## src/rtl/seq_mult_ctrl.sv

```systemverilog
// rtl/seq_mult_ctrl.sv - shift-and-add multiplier sequencer
// Walks LOAD, then N ADD/SHIFT pairs, then a one-cycle DONE.
module seq_mult_ctrl #(
  parameter int N = 4,
  parameter int C = $clog2(N)
) (
  input  logic         clk,
  input  logic         rst,
  input  logic         start,
  input  logic         abort,
  input  logic         q_lsb,
  output logic         load_regs,
  output logic         add_en,
  output logic         shift_en,
  output logic         busy,
  output logic         done,
  output logic [C-1:0] iter
);

  typedef enum logic [2:0] {
    IDLE  = 3'd0,
    LOAD  = 3'd1,
    ADD   = 3'd2,
    SHIFT = 3'd3,
    DONE  = 3'd4
  } state_t;

  localparam logic [C-1:0] ITER_LAST = C'(N - 1);

  state_t       state_q, state_d;
  logic [C-1:0] iter_q, iter_d;
  logic         load_q, add_q, shift_q, busy_q, done_q;

  always_comb begin
    state_d = state_q;
    iter_d  = iter_q;
    case (state_q)
      IDLE: begin
        if (start && !abort) state_d = LOAD;
      end
      LOAD: begin
        if (abort) begin
          state_d = IDLE;
        end else begin
          state_d = ADD;
          iter_d  = '0;
        end
      end
      ADD: begin
        state_d = abort ? IDLE : SHIFT;
      end
      SHIFT: begin
        if (abort) begin
          state_d = IDLE;
        end else if (iter_q == ITER_LAST) begin
          state_d = DONE;
        end else begin
          state_d = ADD;
          iter_d  = iter_q + 1'b1;
        end
      end
      DONE: begin
        state_d = IDLE;
      end
      default: begin
        state_d = IDLE;
      end
    endcase
  end

  // Output flops track the next state so they always mirror the state register.
  always_ff @(posedge clk or negedge rst) begin
    if (!rst) begin
      state_q <= IDLE;
      iter_q  <= '0;
      load_q  <= 1'b0;
      add_q   <= 1'b0;
      shift_q <= 1'b0;
      busy_q  <= 1'b0;
      done_q  <= 1'b0;
    end else begin
      state_q <= state_d;
      iter_q  <= iter_d;
      load_q  <= (state_d == LOAD);
      add_q   <= (state_d == ADD);
      shift_q <= (state_d == SHIFT);
      busy_q  <= (state_d != IDLE);
      done_q  <= (state_d == DONE);
    end
  end

  assign load_regs = load_q;
  assign add_en    = add_q & q_lsb;
  assign shift_en  = shift_q;
  assign busy      = busy_q;
  assign done      = done_q;
  assign iter      = iter_q;

endmodule

```

## config.mk

```make
export PLATFORM = asap7
export DESIGN_NAME = seq_mult_ctrl
export DESIGN_NICKNAME = d
export VERILOG_FILES = /design/src/rtl/seq_mult_ctrl.sv
export SDC_FILE = /design/constraint.sdc
export NUM_CORES = 1
export LEC_CHECK = 0
export BUFFER_PORTS_ARGS = -buffer_cell BUFx4_ASAP7_75t_R
export CAP_MARGIN = 15
export CORE_AREA = 2 2 6.1 6.3
export CORNER = BC
export DETAILED_ROUTE_END_ITERATION = 16
export DIE_AREA = 0 0 8.1 8.3
export GPL_TIMING_DRIVEN = 0
export MAX_ROUTING_LAYER = M5
export PLACE_DENSITY = 0.61
export SKIP_LAST_GASP = 1
export SLEW_MARGIN = 20
export SYNTH_ARGS = -nofsm -noshare
export SYNTH_HDL_FRONTEND = slang
export SYNTH_SLANG_ARGS = --single-unit
```

## constraint.sdc

```tcl
# times in ps, capacitances in fF
create_clock -name clk -period 290 [get_ports clk]
set_clock_uncertainty 10 [all_clocks]
set_input_delay 43.5 -clock clk [delete_from_list [all_inputs] [get_ports clk]]
set_output_delay 43.5 -clock clk [all_outputs]
set_load 5 [all_outputs]
```

==> results of run 1 <==
[cells by family (layout without fill, tap and decap cells)]
group / Yosys count / count (layout) / synth area share
simple gates: 13 / 13 / 0.206
other cells: 1 / 9 / 0.00718
compound gates: 5 / 5 / 0.0981
flops: 9 / 9 / 0.560
buf+inv: 13 / 28 / 0.129
[layer usage]
| layer | routed length, µm | vias to the layer above |
|---|---|---|
| M7 | 0 | - |
| M4 | 13 | 8 |
| M1 | - | 167 |
| M3 | 45 | 20 |
| M5 | 6 | 0 |
| M2 | 41 | 212 |
| M6 | 0 | 0 |
[worst min path at each step]
| stage | end | slack [ps] |
|---|---|---|
| floorplan | add_q | 17 |
| global placement | iter[1] | 36 |
| detailed placement | iter[1] | 37 |
| CTS | state_q[0] | 3 |
| global route | state_q[0] | 2 |
| finish | state_q[1] | 3 |
[metrics by stage]
| stage | cell area, µm² | hold slack [ps] | worst slack [ps] | power, mW | util |
|---|---|---|---|---|---|
| 3_3_place_gp | 8.44 | 35.8 | 138 | 0.0600 | 0.522 |
| 4_1_cts | 8.73 | 2.96 | 108 | 0.0939 | 0.540 |
| 6_report | 8.73 | 3.19 | 110 | 0.0931 | 0.540 |
| 2_1_floorplan | 6.44 | 16.6 | 131 | 0.0521 | - |
| 3_5_place_dp | 8.44 | 36.9 | 137 | 0.0600 | 0.522 |
| 5_1_grt | 8.73 | 1.59 | 104 | 0.0970 | 0.540 |
[area by class of cell]
type                            count  share of cell area
Tie cell                            9              0.0451
Sequential cell                     9               0.391
Tap cell                           30               0.100
Buffer                              2              0.0334
Inverter                           11              0.0568
Timing Repair Buffer               11               0.129
Clock buffer                        4              0.0334
Multi-Input combinational cell     18               0.212
[cells in the final DEF, fill, tap and decap left out, types with 2 or more instances in the layout]
| master | netlist | routed |
|---|---|---|
| OR4x1 | 3 | 3 |
| BUFx6f | 2 | 2 |
| DFFASRHQNx1 | 9 | 9 |
| INVx1 | 10 | 10 |
| AND3x1 | 2 | 2 |
| BUFx2 | 0 | 4 |
| BUFx4 | 0 | 11 |
| NAND2x1 | 2 | 2 |
| TIEHIx1 | 1 | 9 |
| AND2x2 | 2 | 2 |
[worst register-to-register path, delay by kind of cell, from the launching register on]
family / cells / stage delay, ps
AO/OA/AOI/OAI: 2 / 20
flip-flops: 1 / 53
AND/OR/NAND/NOR: 2 / 54
[state kept, by name, summed over array words and instances (netlist names)]
register   cells
add_q          1
done           1
shift_en       1
busy           1
iter           2
state_q        2
load_regs      1
[power breakdown]
group	switching (mW)	internal (mW)	leakage, nW
clock	0.0158	0.0182	0.174
sequential	0.00280	0.0340	0.943
combinational	0.0118	0.0105	2.87
total	0.0304	0.0627	3.98
==> metrics.txt, run 1 <==
Max H-tree Level=1; power per cell area=10700 nW/µm²; CP arrival=between 100 and 150 ps; final setup vio count=0; Initial Utilization=0.377; Port Buffers=11; sequential cell area=between 3 and 4 µm²; share of layout cells above drive strength 1=0.375; Die Y=around 8.3 µm; Seq cells post-synth=9; cts hold-fix bufs=0; total CTS buffers=3; area occupied by multi-input gates=around 1.9 µm²; DR iter-0 viols=3; Synth Warn #=1; vias=between 400 and 500; FP Rows=15; Worst R2R Setup Slack=~140 ps; kind of cell adding the most delay to the critical path=flip-flops; PostCTS Resize Cnt=0; GRT Util Overall=0.0282; DRC Markers=0; Critical Path RT=~240 ps; non-filler cells, final=between 90 and 100; clock period minus worst slack=~180 ps; Netlist cell types=18; maxcap violations=0; GR peak layer=M2; core area=around 16 µm²; Die Area=around 67 µm²; critical path endpoint category=primary output; Worst Setup Start Kind=register; first-pass GRT wire length=around 170 µm; FILL cells=95; RSZ-0062 raised after global routing=false; Leak=about 4.0 nW; Critical R2R Launch=state_q[1]; post-DP HPWL=about 88 µm; max-slew violations=0; GR M3 Demand/Resource=0.0371; antenna fix cells=0; most common flop cell mapped by yosys=DFFASRHQNx1; root buffer cell=BUFx2; CP Depth=2; DP Cell Count=90; worst slew margin relative to its limit=0.873; TritonCTS clock tree=built; Syn Inst Count=41; worst setup path start=iter[0]; top cell type's share of synthesized area=0.560; die width=between 8 and 9 µm; largest net degree at the start of global routing=10; crit share post-route=0.622; number of global-route vias before repair=approximately 370; worst r2r dst=iter[1]; setup TNS=0 ps; GR Overflow Total=0; vias per std cell=roughly 4.3; slew of the pin with the lowest slew margin=roughly 40 ps; TritonRoute pass-1 iters=2; Post-CTS Setup Bufs=0; Netlist Area Pre-Place=6.09 µm²; CTS clk-pin slew, worst paths=13 ps; Worst-Skew Late Latency=28 ps; CP bufs+invs=2; TritonCTS Sinks=9; status=finished clean; io pins=12; wire per inst=1.13 µm; Routed Antenna Nets=0; IR drop worst, VDD=about 0.0024 V; top-count cell post-synth=INVx1; leading post-synthesis cells by cell area=DFFASRHQNx1, INVx1, OR4x1, BUFx6f, AND2x2; Syn-to-layout area delta=43.3%; worst path cell trace=INVx1 -> BUFx4; delay of the slowest cell on the worst path=between 50 and 60 ps; Seq/Total Area, Yosys=0.560; Max Clock Freq=roughly 5.5 GHz; Hold Fails Final Rpt=0; FF-to-FF path depth=4; CP max-delay cell=DFFASRHQNx1; syn avg cell area=0.149 µm²; Worst Hold Class=in -> async; M2 Use GR=0.0407; Synth top cells by count=INVx1, DFFASRHQNx1, OR4x1; gpl congestion=roughly 0.52; final WL=about 110 µm; Crit Path Max Fanout=5; Worst Setup EP=iter[0]; Max clock buf depth=2; Setup CP Type=reg -> out; fin nets=70; M4 Use GR=0.0168; largest area contributor in the netlist=DFFASRHQNx1; Async S/R FF share, synth=1.00
No activity file was read; power rests on OpenSTA's default activity.
==> run 2, diff against run 1 <==
==> constraint.sdc (replaced) <==
# times in ps, capacitances in fF
create_clock -name clk -period 170 [get_ports clk]
set_clock_uncertainty 10 [all_clocks]
set_input_delay 25.5 -clock clk [delete_from_list [all_inputs] [get_ports clk]]
set_output_delay 25.5 -clock clk [all_outputs]
set_load 5 [all_outputs]
==> run 2 against run 1 <==
  * Utilization is 0.90 points higher
  * Largest cell class unchanged
  * First-iteration DRC count stayed put
  * Total power is 72% higher
==> metrics.txt, run 2 (same netlist as run 1, synthesis figures left out) <==
max-slew violations=0; critical path endpoint category=primary output; FP Rows=15; Die Area=between 60 and 70 µm²; Worst Setup EP=iter[0]; Leak=4.07 nW; final setup vio count=0; die width=around 8.1 µm; Final Util=0.549; Worst R2R Setup Slack=18 ps; final WL=approximately 110 µm; CP arrival=approximately 130 ps; number of global-route vias before repair=about 390; io pins=12; Setup CP Type=reg -> out; commonest non-fill, non-tap cell in the layout=BUFx4; gpl congestion=0.522; Syn-to-layout area delta=45.7%; RSZ-0062 raised after global routing=false; Max H-tree Level=1; commonest cells after routing, fill and taps aside=BUFx4, INVx1, DFFASRHQNx1, TIEHIx1, BUFx2; vias=406; Max Clock Freq=around 6.2 GHz; Hold Fails Final Rpt=0; clock period minus worst slack=roughly 160 ps; cts hold-fix bufs=2; core area=about 16 µm²; pre-CTS setup slack=21.0 ps; wire per inst=~1.1 µm; IR drop worst, VDD=between 0.004 and 0.005 V; GRT Util Overall=0.0289; Worst Setup Start Kind=register; fin nets=~70; share of layout cells above drive strength 1=0.394; worst slew margin relative to its limit=0.873; TritonRoute pass-1 iters=2; Port Buffers=11; Crit Path Max Fanout=5; worst r2r dst=iter[1]; worst setup path start=iter[0]; setup TNS=0 ps; Critical R2R Launch=state_q[1]; CTS clk-pin slew, worst paths=between 10 and 15 ps; crit share post-route=0.955; FF-to-FF path depth=4; vias per std cell=between 4 and 5; Max clock buf depth=2; maxcap violations=0; setup ws final=around 7.6 ps; Initial Utilization=0.377; Worst Hold Class=in -> reg; power per cell area=18000 nW/µm²; worst path cell trace=INVx1 -> BUFx4; GR Overflow Total=0; post-DP HPWL=88.2 µm; first-pass GRT wire length=roughly 180 µm; DR iter-0 viols=3; DRC Markers=0; root buffer cell=BUFx2; TritonCTS clock tree=built; TritonCTS Sinks=9; largest net degree at the start of global routing=10; PostCTS Resize Cnt=0; status=finished clean; Hold WS=3.21 ps; Worst-Skew Late Latency=28 ps; Post-CTS Setup Bufs=0; Die Y=8.30 µm; total CTS buffers=3; Pwr Total=160 µW; antenna fix cells=0; slew of the pin with the lowest slew margin=40.8 ps; CP max-delay cell=DFFASRHQNx1; delay of the slowest cell on the worst path=approximately 55 ps; Routed Antenna Nets=0; Critical Path RT=around 130 ps
==> run 2: cell types whose count changed in the layout (fill, tap and decap cells not counted), sizes merged <==
cell,change
BUF,+2
==> run 2: metrics by stage <==
step           instances  cell area [µm²]
2_1_floorplan         49             6.44
3_3_place_gp          90             8.44
3_5_place_dp          90             8.44
4_1_cts               96             8.88
5_1_grt               96             8.88
6_report              96             8.88
==> run 2: worst min-delay path by stage <==
stage / from / to / slack [ps] / cells past startpoint
finish: start / load_regs / 3 / 2
global route: start / load_regs / 2 / 2
CTS: start / load_regs / 3 / 2
detailed placement: rst / state_q[0] / 22 / 1
global placement: rst / state_q[0] / 22 / 1
floorplan: rst / add_q / -1 / 0
==> run 2: area by class of cell <==
type	instances	area, µm²
Fill cell	95	7.30
Sequential cell	9	3.41
Multi-Input combinational cell	18	1.85
Timing Repair Buffer	13	1.27
Tap cell	30	0.875
Inverter	11	0.496
Tie cell	9	0.394
Clock buffer	4	0.292
Buffer	2	0.292
==> run 2: layer usage <==
metal / vias to the layer above / share of wire / GRT usage / wire, µm
M3: 19 / 0.40 / 0.0367 / 43
M2: 208 / 0.39 / 0.0418 / 42
M4: 8 / 0.12 / 0.0168 / 13
M7: - / 0 / - / 0
M1: 171 / - / - / -
M5: 0 / 0.074 / 0.0156 / 8
M6: 0 / 0 / - / 0
==> run 2: power by group <==
group	switching, mW	internal, mW	leakage (nW)
Sequential	0.00476	0.0580	0.943
Combinational	0.0203	0.0187	2.95
Clock	0.0271	0.0311	0.174
Total	0.0522	0.108	4.07
==> run 2: worst max-delay path: cells and delay by family (launching register included) <==
kind	cells	cell delay, ps
flops	1	55
buf+inv	2	43
==> run 3, diff against run 2 <==
--- a/config.mk
+++ b/config.mk
@@ -14,6 +14,8 @@
 export GPL_TIMING_DRIVEN = 0
 export MAX_ROUTING_LAYER = M5
 export PLACE_DENSITY = 0.61
+export RECOVER_POWER = 25
+export REMOVE_ABC_BUFFERS = 1
 export SKIP_LAST_GASP = 1
 export SLEW_MARGIN = 20
 export SYNTH_ARGS = -nofsm -noshare
==> run 3 against run 2 <==
  * Non-clock buffer count fell by 2
  * Flip-flop and latch count unchanged
  * Sequential share of layout area grew 1.3 points
  * Die area is the same
  * Total power down 1.5%
  * Routed wire length shrank 3.7%
  * First-iteration DRC count rose to 3.3 times the previous value
  * Clock power grew 2%
  * Setup slack worse by 0.68 ps
  * Critical path type unchanged
==> metrics.txt, run 3 (same netlist as run 1, synthesis figures left out) <==
P_sw=around 53 µW; Hold Fails Final Rpt=0; worst slew margin relative to its limit=0.855; first-pass GRT wire length=170 µm; largest net degree at the start of global routing=10; Worst-Skew Late Latency=roughly 29 ps; WHS Endpoint=load_regs; vias=between 400 and 500; clock network power share=0.375; Initial Utilization=0.377; Cell Int Power=between 100 and 150 µW; post-DP HPWL=roughly 86 µm; TritonCTS Sinks=9; CP arrival=approximately 130 ps; Die Y=about 8.3 µm; Max clock buf depth=2; antenna fix cells=0; commonest cells after routing, fill and taps aside=BUFx4, INVx1, DFFASRHQNx1, TIEHIx1, BUFx2; setup TNS=0 ps; maxcap violations=0; IR drop worst, VDD=roughly 0.0035 V; Setup CP Type=reg -> out; GR Overflow Total=0; die width=just over 8 µm; number of global-route vias before repair=around 380; share of layout cells above drive strength 1=0.375; CTS clk-pin slew, worst paths=between 10 and 15 ps; final WL=approximately 100 µm; Switching Share=0.334; core area=between 15 and 20 µm²; total CTS buffers=3; commonest non-fill, non-tap cell in the layout=BUFx4; worst r2r dst=iter[1]; Max Clock Freq=approximately 6 GHz; Max H-tree Level=1; Worst R2R Setup Slack=13 ps; combinational fraction of design power=0.218; Routed Antenna Nets=0; DRC Markers=0; slew of the pin with the lowest slew margin=46.5 ps; Critical R2R Launch=state_q[0]; Post-CTS Setup Bufs=0; status=finished clean; cts hold-fix bufs=2; gpl congestion=0.525; Leak=about 3.7 nW; Worst Setup Start Kind=register; Syn-to-layout area delta=40.9%; Critical Path RT=about 130 ps; Crit Path Max Fanout=5; vias per std cell=around 4.4; root buffer cell=BUFx2; fin nets=70; GRT Util Overall=0.0274; Port Buffers=11; power per cell area=approximately 18000 nW/µm²; Worst Hold Class=in -> reg; Die Area=67.2 µm²; hold depth=2; final setup vio count=0; PostCTS Resize Cnt=0; max-slew violations=0; crit share post-route=0.959; io pins=12; DR iter-0 viols=10; Seq pwr share=0.406; TritonRoute pass-1 iters=2; clock period minus worst slack=~160 ps; FF-to-FF path depth=4; TritonCTS clock tree=built; critical path endpoint category=primary output; worst setup path start=iter[0]; wire per inst=roughly 1.1 µm; Pwr Total=around 160 µW; RSZ-0062 raised after global routing=false; Hold Crit Start=start; FP Rows=15
[run 3: cell count changes in the layout (fill, tap and decap cells not counted)]
cell,previous run,this run
BUFx6f,2,0
[run 3: power groups by stage]
stage	Combinational, mW	Clock, mW	Sequential (mW)
floorplan	0.0211	0	0.0644
global placement	0.0336	0	0.0651
detailed placement	0.0337	0	0.0652
CTS	0.0348	0.0597	0.0640
global route	0.0359	0.0643	0.0644
finish	0.0344	0.0592	0.0640
[run 3: area by class of cell]
type	count	area (µm²)
well taps	30	0.875
repair buffers	13	1.27
fillers	90	7.60
inverters	11	0.496
tie cells	9	0.394
clock buffers	4	0.292
multi-input cells	18	1.85
flip-flops and latches	9	3.41
[run 3: worst max path at each step]
stage / endpoint / slack [ps] / cells past startpoint
2_1_floorplan: iter[1] / 11 / 4
3_3_place_gp: iter[1] / 16 / 4
3_5_place_dp: iter[1] / 16 / 4
4_1_cts: iter[0] / 6 / 2
5_1_grt: iter[0] / 2 / 2
6_report: iter[0] / 7 / 2
[run 3: worst max-delay path: stages, from the launching register on]
cell and delay [ps]:
DFFASRHQNx1 56, INVx1 17, BUFx4 25
[run 3: routing by layer]
| metal | wire length (µm) | track usage |
|---|---|---|
| M2 | 38 | 0.0381 |
| M3 | 40 | 0.0306 |
| M4 | 13 | 0.0186 |
| M5 | 11 | 0.0193 |
| M6 | 0 | - |
| M7 | 0 | - |
[run 3: per-stage QoR]
step                      worst slack, ps  utilization  cells  hold slack [ps]  cell area, µm²
final                                6.90        0.531     94             2.80            8.59
after CTS                            6.37        0.531     94             2.40            8.59
after floorplan                      10.8            -     47            -1.40            6.15
after global placement               16.0        0.504     88             22.5            8.15
after global routing                 1.81        0.531     94            0.864            8.59
after detailed placement             15.6        0.504     88             22.3            8.15
